===== src/rtl/nanov_store_periph.sv =====
// Store-side peripheral for nanoV_cpu: captures store address/data from the CPU's serial
// data bus and performs memory-mapped writes to a GPIO register and a FIFO-fed UART TX.
module nanov_store_periph #(
    parameter logic [7:0] PERIPH_PAGE  = 8'h10,
    parameter logic [7:0] GPIO_OFFSET  = 8'h00,
    parameter logic [7:0] UART_OFFSET  = 8'h04,
    parameter int         GPIO_WIDTH   = 8,
    parameter int         CLKS_PER_BIT = 16,
    parameter int         FIFO_DEPTH   = 4
) (
    input  logic                  clk,
    input  logic                  rst,
    input  logic [31:0]           cpu_data,
    input  logic                  cpu_store_addr,
    input  logic                  cpu_store_data,
    output logic [GPIO_WIDTH-1:0] gpio_out,
    output logic                  uart_tx,
    output logic                  uart_busy,
    output logic                  uart_overflow
);
    localparam int PTR_W = $clog2(FIFO_DEPTH);
    localparam int DIV_W = $clog2(CLKS_PER_BIT);

    localparam logic [1:0] S_IDLE  = 2'd0;
    localparam logic [1:0] S_START = 2'd1;
    localparam logic [1:0] S_DATA  = 2'd2;
    localparam logic [1:0] S_STOP  = 2'd3;

    logic [31:0]           addr_q, addr_d;
    logic                  addr_pending_q, addr_pending_d;
    logic [GPIO_WIDTH-1:0] gpio_q, gpio_d;
    logic [7:0]            mem_q [FIFO_DEPTH];
    logic [7:0]            mem_d [FIFO_DEPTH];
    logic [PTR_W:0]        wr_ptr_q, wr_ptr_d;
    logic [PTR_W:0]        rd_ptr_q, rd_ptr_d;
    logic                  overflow_q, overflow_d;
    logic [1:0]            state_q, state_d;
    logic [DIV_W-1:0]      div_q, div_d;
    logic [2:0]            bit_cnt_q, bit_cnt_d;
    logic [7:0]            shift_q, shift_d;
    logic                  tx_q, tx_d;
    logic                  busy_q, busy_d;

    logic [31:0] wdata;
    logic        do_write, page_hit, gpio_hit, uart_hit;
    logic        fifo_empty, fifo_full, pop, push_ok, div_last;

    // The CPU shifts store data out LSB-last, so the bus word arrives bit-reversed.
    always_comb begin
        wdata = '0;
        for (int i = 0; i < 32; i++) begin
            wdata[i] = cpu_data[31-i];
        end
    end

    // Offsets compare only addr[7:2]; addr[23:8] and addr[1:0] alias across the page.
    always_comb begin
        do_write = cpu_store_data & addr_pending_q;
        page_hit = (addr_q[31:24] == PERIPH_PAGE);
        gpio_hit = do_write & page_hit & (addr_q[7:2] == GPIO_OFFSET[7:2]);
        uart_hit = do_write & page_hit & (addr_q[7:2] == UART_OFFSET[7:2]);
    end

    always_comb begin
        addr_d         = addr_q;
        addr_pending_d = addr_pending_q;
        gpio_d         = gpio_q;
        if (do_write) begin
            addr_pending_d = 1'b0;
        end
        if (cpu_store_addr) begin
            addr_d         = cpu_data;
            addr_pending_d = 1'b1;
        end
        if (gpio_hit) begin
            gpio_d = wdata[GPIO_WIDTH-1:0];
        end
    end

    always_comb begin
        fifo_empty = (wr_ptr_q == rd_ptr_q);
        fifo_full  = (wr_ptr_q[PTR_W] != rd_ptr_q[PTR_W]) &&
                     (wr_ptr_q[PTR_W-1:0] == rd_ptr_q[PTR_W-1:0]);
        div_last   = (div_q == DIV_W'(CLKS_PER_BIT - 1));
    end

    always_comb begin
        state_d   = state_q;
        div_d     = div_q;
        bit_cnt_d = bit_cnt_q;
        shift_d   = shift_q;
        pop       = 1'b0;
        case (state_q)
            S_IDLE: begin
                if (!fifo_empty) begin
                    pop     = 1'b1;
                    shift_d = mem_q[rd_ptr_q[PTR_W-1:0]];
                    div_d   = '0;
                    state_d = S_START;
                end
            end
            S_START: begin
                if (div_last) begin
                    div_d     = '0;
                    bit_cnt_d = '0;
                    state_d   = S_DATA;
                end else begin
                    div_d = div_q + 1'b1;
                end
            end
            S_DATA: begin
                if (div_last) begin
                    div_d   = '0;
                    shift_d = shift_q >> 1;
                    if (bit_cnt_q == 3'd7) begin
                        state_d = S_STOP;
                    end else begin
                        bit_cnt_d = bit_cnt_q + 1'b1;
                    end
                end else begin
                    div_d = div_q + 1'b1;
                end
            end
            S_STOP: begin
                if (div_last) begin
                    div_d = '0;
                    if (!fifo_empty) begin
                        pop     = 1'b1;
                        shift_d = mem_q[rd_ptr_q[PTR_W-1:0]];
                        state_d = S_START;
                    end else begin
                        state_d = S_IDLE;
                    end
                end else begin
                    div_d = div_q + 1'b1;
                end
            end
            default: state_d = S_IDLE;
        endcase
    end

    // A pop in the same cycle frees the slot, so a push into a full FIFO still lands.
    always_comb begin
        mem_d      = mem_q;
        push_ok    = uart_hit & (~fifo_full | pop);
        overflow_d = overflow_q | (uart_hit & fifo_full & ~pop);
        if (push_ok) begin
            mem_d[wr_ptr_q[PTR_W-1:0]] = wdata[7:0];
        end
        wr_ptr_d = wr_ptr_q + (PTR_W+1)'(push_ok);
        rd_ptr_d = rd_ptr_q + (PTR_W+1)'(pop);
    end

    // Line level and busy are derived from next-state values so both are registered.
    always_comb begin
        case (state_d)
            S_START: tx_d = 1'b0;
            S_DATA:  tx_d = shift_d[0];
            default: tx_d = 1'b1;
        endcase
        busy_d = (wr_ptr_d != rd_ptr_d) | (state_d != S_IDLE);
    end

    always_ff @(posedge clk) begin
        if (rst) begin
            addr_q         <= '0;
            addr_pending_q <= 1'b0;
            gpio_q         <= '0;
            wr_ptr_q       <= '0;
            rd_ptr_q       <= '0;
            overflow_q     <= 1'b0;
            state_q        <= S_IDLE;
            div_q          <= '0;
            bit_cnt_q      <= '0;
            shift_q        <= '0;
            tx_q           <= 1'b1;
            busy_q         <= 1'b0;
        end else begin
            addr_q         <= addr_d;
            addr_pending_q <= addr_pending_d;
            gpio_q         <= gpio_d;
            wr_ptr_q       <= wr_ptr_d;
            rd_ptr_q       <= rd_ptr_d;
            overflow_q     <= overflow_d;
            state_q        <= state_d;
            div_q          <= div_d;
            bit_cnt_q      <= bit_cnt_d;
            shift_q        <= shift_d;
            tx_q           <= tx_d;
            busy_q         <= busy_d;
        end
    end

    always_ff @(posedge clk) begin
        mem_q <= mem_d;
    end

    assign gpio_out      = gpio_q;
    assign uart_tx       = tx_q;
    assign uart_busy     = busy_q;
    assign uart_overflow = overflow_q;
endmodule


===== config.mk =====
export PLATFORM = ihp-sg13g2
export DESIGN_NAME = nanov_store_periph
export DESIGN_NICKNAME = d
export VERILOG_FILES = /design/src/rtl/nanov_store_periph.sv
export SDC_FILE = /design/constraint.sdc
export NUM_CORES = 1
export LEC_CHECK = 0
export BUFFER_PORTS_ARGS = -buffer_cell sg13g2_buf_2
export CAP_MARGIN = 5
export CORE_MARGIN = 20
export CORE_UTILIZATION = 45
export CTS_CLUSTER_SIZE = 6
export DETAILED_ROUTE_END_ITERATION = 16
export PLACE_DENSITY = 0.78
export SYNTH_ARGS = -nofsm -noshare
export SYNTH_HDL_FRONTEND = slang
export SYNTH_SLANG_ARGS = --single-unit

===== constraint.sdc =====
create_clock -name clk -period 1.85 [get_ports clk]
set_input_delay 0.555 -clock clk [delete_from_list [all_inputs] [get_ports clk]]
set_output_delay 0.555 -clock clk [all_outputs]
set_load 0.005 [all_outputs]

* Yosys cells after proc, flatten, opt, wreduce, memory -nomap -nowiden *
Cells that the tools add are included.
Widths: inputs -> output; s select.

cells by class
  $add $sub $neg = 4
  order comparisons = 3
  equality and inequality tests = 18
  muxes and demuxes = 30
  bitwise gates (word level) = 14
  reductions and logical operators = 11

operators with widths
  operator             number
  $mux 8               6
  $bwmux 32            1
  $pmux 8 s3           1
  $bmux 8 s2           1
  $demux 8 s2          1
  $mux 2               5
  $ne 2x2->1 const B   5
  $mux 3               3
  $eq 8x5->1 const B   1
  $mux 4               2
  $pmux 2 s4           1
  $pmux 4 s2           1
  $and 1x1->1          7
  $add 3x1->3          2
  $eq 2x2->1 const B   3
  $eq 6x1->1 const B   1
  $ge 3x3->1 const B   2
  $logic_not 6->1      1
  $not 2->3            2
  $pmux 3 s2           1
  $reduce_bool 2->1    3
  $mux 1               5
  $add 4x1->4 const B  1
  $eq 2x1->1 const B   2
  17 further kinds     22

storage, ports and cells
  flip-flop bits (word level) = 99
  logic and storage cells = 97

* Logic depth before layout (Yosys ltp) *
Gate-level depths: netlist of run 1.

  depth in word-level cells = 9
  gate-level depth with buffers = 8
  mapped depth without buffers = 5

* Worst setup path after synthesis of run 1 *
No wires, ideal clock.

  path type = input to register
  from = input port cpu_store_data
  to = register mem_q[10] (netlist bit)
  library setup time = 0.122 ns
  arrival time = 1.536 ns
  data required time = 1.728 ns
  path slack = 0.192 ns
  stages = 5
  path through = inv_1 nor4_2 nand4_1 nor4_2 mux2_1

between the ends
  cells in the longest elaborated chain, start to end = 4

ends and longest elaborated chain
  element                    line  RTL
  start: declaration         15    input logic cpu_store_data,
  $and 1x1->1                58    do_write = cpu_store_data & addr_pending_q;
  $and 1x1->1 (2 in series)  61    uart_hit = do_write & page_hit & (addr_q[7:2] == UART_OFFSET[7:2]);
  $and 1x1->1                145   push_ok = uart_hit & (~fifo_full | pop);
  end signal: assignment     195   mem_q <= mem_d;
  end: declaration           32    logic [7:0] mem_q [FIFO_DEPTH];

Every way passes these cells.
A chain may end at the register's enable or synchronous reset.

* Worst setup path in the final report of run 1 *
  from = register div_q[2]
  to = register mem_q[2] (netlist bit)

between the ends
  cells in the longest elaborated chain, start to end = 5

ends and longest elaborated chain
  element                   line  RTL
  start: declaration        38    logic [DIV_W-1:0] div_q, div_d;
  start signal: assignment  186   div_q <= div_d;
  $eq 4x4->1                84    div_last = (div_q == DIV_W'(CLKS_PER_BIT - 1));
  $mux 1                    125   if (div_last) begin
  $pmux 1 s2                93    case (state_q)
  $or 1x1->1                145
  $and 1x1->1               145

Every way passes these cells.

==> metrics.cfg, run 1 <==
[cts]
clock_sinks=81
post_cts.repair.setup_buffers=0
clock_pin_slew_of_the_registers_on_the_worst_case_setup_and_hold_paths_ns=0.03
clk_root_buffer_cell=sg13g2_buf_4
clk_latency_ns=0.33
cts_tree=done
number_of_clock_buffers_inserted_by_tritoncts=17
cts_resized=0
htree_levels=4
post_cts_hold_buffer_count=0
cts_max_path_buffers=2

[cells_and_area]
area_growth_pct=18.8
antenna-diode-count=0
post_route_cells_drive_above_1_share_pct=10.7
finalNetCount=529
finish.cell_count_without_fillers=506
num-fill-cells=819

[floorplanning]
initial_utilization_pct=47.2
core-area_mm2=0.0153
design.portCount=47
tapCellCount=0
floorplan.die.width_um=167
floorplan.die_area_mm2=0.0278
fp-row-count=32
die_height_um=167

[synthesis]
synth_ff_type=sg13g2_dfrbpq_1
yosys_synthesis_warning_count=1
compound_cell_area_share_of_the_yosys_netlist_pct=9.63
ys_top_cells_by_count=81 x sg13g2_dfrbpq_1, 42 x sg13g2_mux2_1, 33 x sg13g2_nand2_1
synth_area_mm2=0.00721
yosys.cell_types.count=29
yosys_register_bits=81
share_of_the_synthesized_netlist_area_taken_by_xor_and_xnor_gates_pct=1.61
synth_simple_gate_area_share_pct=15.4
synth_top_area_share_pct=55.0
most_frequent_cell_after_synthesis=sg13g2_dfrbpq_1
synth.mux.area_fraction_pct=14.8
synth_area_per_cell_um2=19.8
synth_area_leader_cell=sg13g2_dfrbpq_1
synthTopCellsByArea=sg13g2_dfrbpq_1 55%, sg13g2_mux2_1 11%, sg13g2_mux4_1 4.2%
post_synth_inst_count=364
ys_seq_area_share_pct=55.0
combinational_family_with_the_most_area_after_synthesis=simple AND/OR/NAND/NOR gates

[grt]
final_global_route_overflow_total=0
first_global_vias=3096
global_route.usage.total_pct=5.88
grt_antenna_before_repair=0
grt_first_pass_wirelength_um=18800
grt_max_degree=17

[routing]
iteration_0_drc_markers=113
detail_route.first_pass.iterations=4
antenna_violating_nets_post_route=0
route.vias.total=2932
wl_per_cell_um=23.2
drc=0
routed_wirelength_um=11800
post_drt_via_cell_ratio=5.79

[timing]
final_min_period_over_clock_period_pct=87.7
fmax_mhz=616
unrepaired_setup_endpoints_after_global_routing=false
fin_setup_tns_ns=0
drv_slew=0
fanout_violations=1
setup_viol=0
slew_headroom_pct=83.3
timing_hold_violations_final=0
worst_pin_slew_ns=0.420
final.hold.worst_slack_ns=0.290
clock_skew_ns=0.00527
post-route-min-period_ns=1.62

[power]
power_per_cell_area_mw_per_mm2=468
peakVddDrop_mv=4.14
p_leak_nw=458
finalPower_mw=4.00

[worst_setup_path]
cp_num_buf_inv=1
cp_cell_sequence=and4_1 > a21oi_1 > nand4_1 > nand4_1 > buf_2 > mux2_1
path_common_cell=sg13g2_nand4_1
worstSetupStartpointType=flip-flop
crit_path_top_delay_cell=sg13g2_nand4_1
setup.worst_path.end_class=flip-flop
setup.worst_path.class=reg2reg
crit_path_max_incr_delay_ns=0.34
cp.required_ns=2.06
cp.arrival_ns=1.84
critical_path_peak_fanout=8
critical-path-top-delay-family=simple AND/OR/NAND/NOR gates

[hold_path]
min-delay-path-class=reg2reg

[placed_design]
place.gp.congestion=0.494
numPortBuffers=28
dp_hpwl_um=8770
post-place-cells=474

[outcome]
violations=max-fanout violations
outcome=finished with violations

[job]
drv.max_cap_violation_count=0

[state kept, by name (all words and copies together), names as in the netlist]
name	count
uart_overflow	1
state_q	2
div_q	4
gpio_out	8
rd_ptr_q	3
wr_ptr_q	3
addr_q	14
uart_tx	1
addr_pending_q	1
uart_busy	1
mem_q	32
shift_q	8
bit_cnt_q	3
[metrics by stage]
step | utilization [%] | setup slack (ns) | area, um2
final | 56.1 | 0.228 | 8570
after global placement | 53.0 | 0.164 | 8090
after detailed placement | 53.0 | 0.134 | 8090
after CTS | 56.1 | 0.221 | 8570
after floorplan | - | 0.192 | 7790
after global routing | 56.1 | 0.110 | 8570
[metal layers]
layer	vias to the layer above	wire length, um	track usage (%)
Metal2	1320	6400	14.9
Metal5	-	0	0
Metal1	1549	-	-
Metal4	0	362	0
Metal3	63	4990	9.22
[cell usage in the layout (no fill, tap or decap)]
| cell type | instances |
|---|---|
| sg13g2_buf_1 | 19 |
| sg13g2_buf_4 | 3 |
| sg13g2_dfrbpq_1 | 81 |
| sg13g2_a21o_1 | 7 |
| sg13g2_and3_1 | 3 |
| sg13g2_nor2b_1 | 1 |
| sg13g2_tiehi | 81 |
| sg13g2_and2_1 | 13 |
| sg13g2_a221oi_1 | 9 |
| sg13g2_a21oi_1 | 32 |
| sg13g2_buf_2 | 30 |
| sg13g2_or4_1 | 3 |
| sg13g2_or2_1 | 1 |
| sg13g2_nor2_1 | 19 |
| sg13g2_nand3b_1 | 5 |
| sg13g2_inv_1 | 31 |
| sg13g2_nand4_1 | 6 |
| sg13g2_and4_1 | 4 |
| sg13g2_nand2_1 | 33 |
| sg13g2_nand2b_1 | 14 |
| sg13g2_nand3_1 | 4 |
| sg13g2_xnor2_1 | 7 |
| sg13g2_xor2_1 | 1 |
| sg13g2_a22oi_1 | 2 |
| sg13g2_nor4_2 | 4 |
| sg13g2_o21ai_1 | 18 |
| sg13g2_buf_8 | 17 |
| sg13g2_nor3_1 | 6 |
| sg13g2_mux2_1 | 42 |
| sg13g2_nor4_1 | 2 |
| sg13g2_mux4_1 | 8 |
[power breakdown]
group	total (mW)	switching, mW	internal, mW
sequential	2.50	0.0364	2.46
combinational	0.360	0.190	0.170
clock	1.15	0.470	0.676
total	4.00	0.696	3.31
[final cells by class]
cell class	instances	area, um2	share of cell area [%]
sequential	81	3970	46.3
multi-input combinational	244	2990	34.9
clock buffer	17	392	4.58
timing repair buffer	52	463	5.40
clock inverter	15	81.6	0.953
inverter	16	87.1	1.02
tie	81	588	6.86
[final timing paths]
check	from	end	slack, ns	cells after the start
setup / recovery	div_q[2]	mem_q[2]	0.23	6
setup reg to reg	div_q[2]	mem_q[2]	0.23	6
hold reg to reg	uart_overflow	uart_overflow	0.29	2
hold / removal	uart_overflow	uart_overflow	0.29	2
[worst min-delay path: stages (launching register included)]
cell,delay (ns)
sg13g2_dfrbpq_1,0.18
sg13g2_inv_1,0.03
sg13g2_a21oi_1,0.05
[logic make-up (layout without fill, tap and decap cells)]
| group | after synthesis | in the layout |
|---|---|---|
| xor gates and xnor gates | 8 | 8 |
| other | 1 | 81 |
| muxes | 50 | 50 |
| AOI/OAI and AO/OA | 68 | 68 |
| buffers and inverters | 38 | 100 |
| and+or+nand+nor | 118 | 118 |
| DFF | 81 | 81 |
Note: power is estimated with default switching activity, not from simulation.
==> run 2, diff against run 1 <==
Settings changed: ABC_AREA set to 1, PLACE_DENSITY 0.78 to 0.77.
==> run 2 against run 1 <==
  * The flow still finishes with violations (max-fanout violations)
  * Wire length grew 4.7%
  * Maximum frequency grew 13%
  * Worst hold slack lost 0.0046 ns
  * Sequential share of layout area shrank 0.17 points
  * Clock-buffer cell count is the same
  * Non-clock buffer count grew 4
  * Highest routed layer unchanged
==> metrics.cfg, run 2 <==
[power]
p_leak_nw=462
power_per_cell_area_mw_per_mm2=486
peakVddDrop_mv=3.98

[cells_and_area]
area_growth_pct=17.7
finish.cell_count_without_fillers=622
register_cell_area_after_layout_mm2=0.00397
reg.largest.list=mem_q: 32 flops, addr_q: 14 flops
finalNetCount=645
footprint_of_the_multi_input_gates_mm2=0.00284
antenna-diode-count=0
final_cell_mix=94 x sg13g2_nand2_1, 81 x sg13g2_dfrbpq_1, 81 x sg13g2_tiehi, 72 x sg13g2_o21ai_1, 63 x sg13g2_inv_1
final_cell_area_mm2=0.00860
max_flop_register=mem_q
largest_register_ff_count=32
post_route_cells_drive_above_1_share_pct=11.4
num-fill-cells=850
layout_commonest_cell=sg13g2_nand2_1

[synthesis]
synth_top_area_share_pct=54.3
synthTopCellsByArea=sg13g2_dfrbpq_1 54%, sg13g2_nand2_1 9.3%, sg13g2_o21ai_1 8.9%
synth_area_mm2=0.00730
most_frequent_cell_after_synthesis=sg13g2_nand2_1
synth_simple_gate_area_share_pct=21.2
synth_ff_type=sg13g2_dfrbpq_1
combinational_family_with_the_most_area_after_synthesis=simple AND/OR/NAND/NOR gates
synth_area_per_cell_um2=15.4
yosys.cell_types.count=27
ys_seq_area_share_pct=54.3
synth.mux.area_fraction_pct=0
yosys_register_bits=81
post_synth_inst_count=473
synth_area_leader_cell=sg13g2_dfrbpq_1
ys_top_cells_by_count=94 x sg13g2_nand2_1, 81 x sg13g2_dfrbpq_1, 72 x sg13g2_o21ai_1
compound_cell_area_share_of_the_yosys_netlist_pct=16.9
yosys_synthesis_warning_count=1
share_of_the_synthesized_netlist_area_taken_by_xor_and_xnor_gates_pct=0.795

[worst_setup_path]
cp.arrival_ns=1.64
cp.required_ns=2.05
crit_path_top_delay_cell=sg13g2_buf_1
crit-reg2reg-launch=wr_ptr_q[1]
crit-reg2reg-capture=mem_q[9]
cp_cell_sequence=buf_2 > inv_1 > nor2_1 > nand2_1 > nor2_1 > nand3_1 > a21oi_2 > nand2_2 > nor2_2 > buf_1 > nand2_1 > o21ai_1
r2r_slack_ns=0.42
setup.worst_path.class=in2reg
critical-path-top-delay-family=simple AND/OR/NAND/NOR gates
critical_path_peak_fanout=8
reg2reg_depth=10
crit_path_max_incr_delay_ns=0.20
cp_num_buf_inv=3
setup.worst_path.end_class=flip-flop
worstSetupStartpointType=input port

[hold_path]
worstHoldStart=uart_overflow
min-delay-path-class=reg2reg
holdPathEnd=uart_overflow
worst_hold_path.num_cells=2

[outcome]
violations=max-fanout violations
outcome=finished with violations

[floorplanning]
design.portCount=47
core-area_mm2=0.0154
tapCellCount=0
die_height_um=167
initial_utilization_pct=47.5
floorplan.die_area_mm2=0.0280
floorplan.die.width_um=167
fp-row-count=32

[cts]
cts_tree=done
clk_root_buffer_cell=sg13g2_buf_4
cts_max_path_buffers=2
number_of_clock_buffers_inserted_by_tritoncts=17
cts_resized=0
post_cts_hold_buffer_count=0
clk_latency_ns=0.33
post_cts.repair.setup_buffers=0
htree_levels=4
clock_pin_slew_of_the_registers_on_the_worst_case_setup_and_hold_paths_ns=0.04
clock_sinks=81

[placed_design]
post-place-cells=590
dp_hpwl_um=9430
dpl-instance-area_mm2=0.00812
place.gp.congestion=0.502
numPortBuffers=28

[timing]
timing_hold_violations_final=0
post-route-min-period_ns=1.44
drv_slew=0
slew_headroom_pct=90.8
unrepaired_setup_endpoints_after_global_routing=false
final_min_period_over_clock_period_pct=77.9
fmax_mhz=694
worst_pin_slew_ns=0.230
fin_setup_tns_ns=0
clock_skew_ns=0.00429
final.hold.worst_slack_ns=0.286
setup_viol=0
fanout_violations=1

[routing]
post_drt_via_cell_ratio=5.46
antenna_violating_nets_post_route=0
wl_per_cell_um=19.8
drc=0
route.vias.total=3397
iteration_0_drc_markers=144
detail_route.first_pass.iterations=4
wl_metal4_um=366
wl_metal2_um=6690
wl_metal3_um=5260
routed_wirelength_um=12300

[job]
drv.max_cap_violation_count=0

[grt]
final_global_route_overflow_total=0
grt_use_metal2_pct=15.8
top_usage_layer=Metal2
grt_max_degree=17
grt_first_pass_wirelength_um=19900
global_route.usage.metal4_pct=0
groute.layer.metal3.usage_pct=9.47
grt_antenna_before_repair=0
first_global_vias=3326
global_route.usage.total_pct=6.12

## run 2: cell types whose count changed after synthesis, moves of 10 or more
cell / change
sg13g2_a21oi_1: +18
sg13g2_and2_1: -10
sg13g2_inv_1: +32
sg13g2_mux2_1: -42
sg13g2_nand2_1: +61
sg13g2_nand2_2: +10
sg13g2_nand3_1: +15
sg13g2_nor2_1: +14
sg13g2_o21ai_1: +54
## run 2: layout make-up
type	instances	share of cell area (%)
flip-flops and latches	81	46.2
repair buffers	56	5.36
tie cells	81	6.84
clock buffers	17	4.56
clock inverters	15	0.950
inverters	49	3.12
multi-input cells	323	33.0
## run 2: how the worst max path moves through the flow
| stage | start | endpoint | slack, ns | cells past startpoint |
|---|---|---|---|---|
| 2_1_floorplan | cpu_store_data | mem_q[21] | 0.42 | 11 |
| 3_3_place_gp | cpu_store_data | mem_q[22] | 0.12 | 12 |
| 3_5_place_dp | cpu_store_data | mem_q[22] | 0.08 | 12 |
| 4_1_cts | cpu_store_data | mem_q[22] | 0.42 | 12 |
| 5_1_grt | div_q[0] | mem_q[22] | 0.28 | 11 |
| 6_report | cpu_store_data | mem_q[22] | 0.41 | 12 |
## run 2: logic make-up (layout without fill, tap and decap cells)
family	after synthesis	count (layout)
other cells	1	81
simple gates	188	188
flops	81	81
buf+inv	68	137
xor+xnor	4	4
compound gates	131	131
## run 2: per-layer routing
metal   up-vias  share of wire [%]
Metal5        -                  0
Metal1     1816                  -
Metal3       75                 43
Metal4        0                3.0
Metal2     1506                 54
## run 2: through the flow
stage	util (%)	setup slack (ns)	power, mW
after CTS	55.9	0.421	4.19
after floorplan	-	0.418	2.90
after global routing	55.9	0.280	4.33
final	55.9	0.409	4.17
after detailed placement	52.8	0.0850	3.03
after global placement	52.8	0.121	3.02
## run 2: worst reg2reg max path, delay by kind of cell (launching register included)
| kind | cells | stage delay [ns] |
|---|---|---|
| buffers and inverters | 2 | 0.22 |
| AND/OR/NAND/NOR | 6 | 0.56 |
| AO/OA/AOI/OAI | 1 | 0.05 |
| flip-flops | 1 | 0.29 |
| XOR/XNOR | 1 | 0.19 |
## run 2: power breakdown
| group | internal (mW) | switching (mW) | total (mW) |
|---|---|---|---|
| sequential | 2.50 | 0.0469 | 2.54 |
| clock | 0.676 | 0.482 | 1.16 |
| combinational | 0.173 | 0.298 | 0.471 |
==> run 3, diff against run 2 <==
Settings changed: ABC_AREA 1 to 0, PLACE_DENSITY 0.77 to 0.78.
Clock period 1.85 ns to 1.4 ns, I/O delays scaled along.
==> run 3 against run 2 <==
  * The flow still finishes with violations (max-fanout violations)
  * Sequential share of layout area shrank 0.78 points
  * Combinational power grew 5.9%
  * Register-to-register slack got worse by 0.36 ns
  * Critical path depth is 6 lower
  * Via count down 12%
  * Clock power is 33% higher
  * Non-clock buffer count up 13
  * Sequential power increased by 30%
  * Worst setup slack lost 0.35 ns
  * Flip-flop and latch count unchanged
  * Final cell count fell by 16%
  * Largest power group unchanged
  * Highest routed layer is now Metal5
==> metrics.cfg, run 3 (synthesized netlist as in run 1, its figures left out) <==
[outcome]
outcome=finished with violations
violations=max-fanout violations

[worst_setup_path]
cp.arrival_ns=1.53
crit_path_max_incr_delay_ns=0.25
worstSetupStartpointType=flip-flop
critical_path_peak_fanout=8
cp_num_buf_inv=1
setup.worst_path.end_class=flip-flop
cp_cell_sequence=xnor2_1 > and3_1 > buf_2 > a21o_1 > o21ai_1 > a221oi_1
critical-path-top-delay-family=compound AO/OA/AOI/OAI gates
crit-reg2reg-launch=wr_ptr_q[1]
cp.required_ns=1.59
setup.worst_path.class=reg2reg
worstSetupStartpoint=wr_ptr_q[1]
crit_path_top_delay_cell=sg13g2_dfrbpq_1

[cts]
htree_levels=4
number_of_clock_buffers_inserted_by_tritoncts=17
cts_max_path_buffers=2
clock_pin_slew_of_the_registers_on_the_worst_case_setup_and_hold_paths_ns=0.04
clk_latency_ns=0.34
cts_tree=done
post_cts_hold_buffer_count=0
clock_sinks=81
clk_root_buffer_cell=sg13g2_buf_4

[cells_and_area]
final_cell_mix=81 x sg13g2_dfrbpq_1, 81 x sg13g2_tiehi, 42 x sg13g2_mux2_1, 33 x sg13g2_nand2_1, 33 x sg13g2_buf_1
finish.cell_count_without_fillers=523
area_growth_pct=21.2
final_cell_area_mm2=0.00874
largest_register_ff_count=32
num-fill-cells=813
register_cell_area_after_layout_mm2=0.00397
max_flop_register=mem_q
antenna-diode-count=0
footprint_of_the_multi_input_gates_mm2=0.00299
finalNetCount=546
reg.largest.list=mem_q: 32 flops, addr_q: 14 flops
post_route_cells_drive_above_1_share_pct=11.5

[timing]
slew_headroom_pct=83.9
clock_skew_ns=0.00645
post-route-min-period_ns=1.34
fanout_violations=1
fin_setup_tns_ns=0
timing_hold_violations_final=0
final_min_period_over_clock_period_pct=95.7
fmax_mhz=746
setup_viol=0
drv_slew=0
worst_pin_slew_ns=0.403

[routing]
antenna_violating_nets_post_route=0
iteration_0_drc_markers=131
drc=0
routed_wirelength_um=12200
detail_route.first_pass.iterations=4
wl_per_cell_um=23.4
route.vias.total=3003
post_drt_via_cell_ratio=5.74

[floorplanning]
fp-row-count=32
design.portCount=47
floorplan.die.width_um=167
tapCellCount=0
initial_utilization_pct=47.2
die_height_um=167
floorplan.die_area_mm2=0.0278
core-area_mm2=0.0153

[placed_design]
dpl-instance-area_mm2=0.00825
numPortBuffers=28
dp_hpwl_um=8970
place.gp.congestion=0.493
post-place-cells=490

[grt]
final_global_route_overflow_total=0
grt_first_pass_wirelength_um=19400
grt_max_degree=17
global_route.usage.total_pct=6.01
grt_antenna_before_repair=0
first_global_vias=3046

[hold_path]
worstHoldStart=cpu_data[3]
min-delay-path-class=in2reg

[power]
p_leak_nw=450
power_per_cell_area_mw_per_mm2=611
finalPower_mw=5.34
peakVddDrop_mv=7.42

[job]
drv.max_cap_violation_count=0

==> run 3: cell types whose count changed in the layout (fill, tap and decap cells not counted), sizes merged, moves of 15 or more <==
| cell | change |
|---|---|
| nand2 | -71 |
| o21ai | -54 |
| mux2 | +42 |
| inv | -33 |
| a21oi | -19 |
| nor2 | -18 |
| nand3 | -15 |
==> run 3: final timing paths <==
check | cells past startpoint | slack (ns) | to
worst max-delay path | 6 | 0.06 | shift_q[5]
worst min-delay path | 3 | 0.25 | addr_q[3]
worst max register to register | 6 | 0.06 | shift_q[5]
worst min register to register | 2 | 0.29 | uart_overflow
==> run 3: final cells by class <==
class | count | area share (%)
Sequential cell | 81 | 45.4
Clock inverter | 15 | 0.934
Clock buffer | 17 | 4.48
Inverter | 16 | 1.14
Timing Repair Buffer | 69 | 7.10
Tie cell | 81 | 6.72
Multi-Input combinational cell | 244 | 34.2
==> run 3: timing repair <==
action,CTS,global route
gates resized for setup,0,3
setup buffers,0,1
setup endpoints to repair,0,22
==> run 3: tightest hold or removal path: stages <==
cell and delay (ns):
sg13g2_buf_2 0.06, sg13g2_nand2_1 0.03, sg13g2_a21oi_1 0.05
==> run 3: per-stage QoR <==
stage / util [%] / hold slack, ns / setup slack [ns]
after global placement: 54.1 / 0.288 / -0.0513
after CTS: 57.2 / 0.239 / 0.00793
after global routing: 57.3 / 0.234 / -0.0130
after floorplan: - / 0.278 / -0.0763
after detailed placement: 54.1 / 0.291 / -0.0708
final: 57.3 / 0.253 / 0.0602
==> run 3: per-layer routing <==
layer,global-route usage (%),vias to the layer above,wire length (um)
Metal5,0,-,1
Metal4,0,2,302
Metal3,8.88,62,4930
Metal2,16.0,1347,6990
Metal1,-,1592,-
==> run 3: power breakdown <==
group | internal [mW] | total (mW) | switching, mW
clock network | 0.894 | 1.54 | 0.648
logic | 0.238 | 0.499 | 0.261
registers | 3.25 | 3.30 | 0.0480
total | 4.38 | 5.34 | 0.957
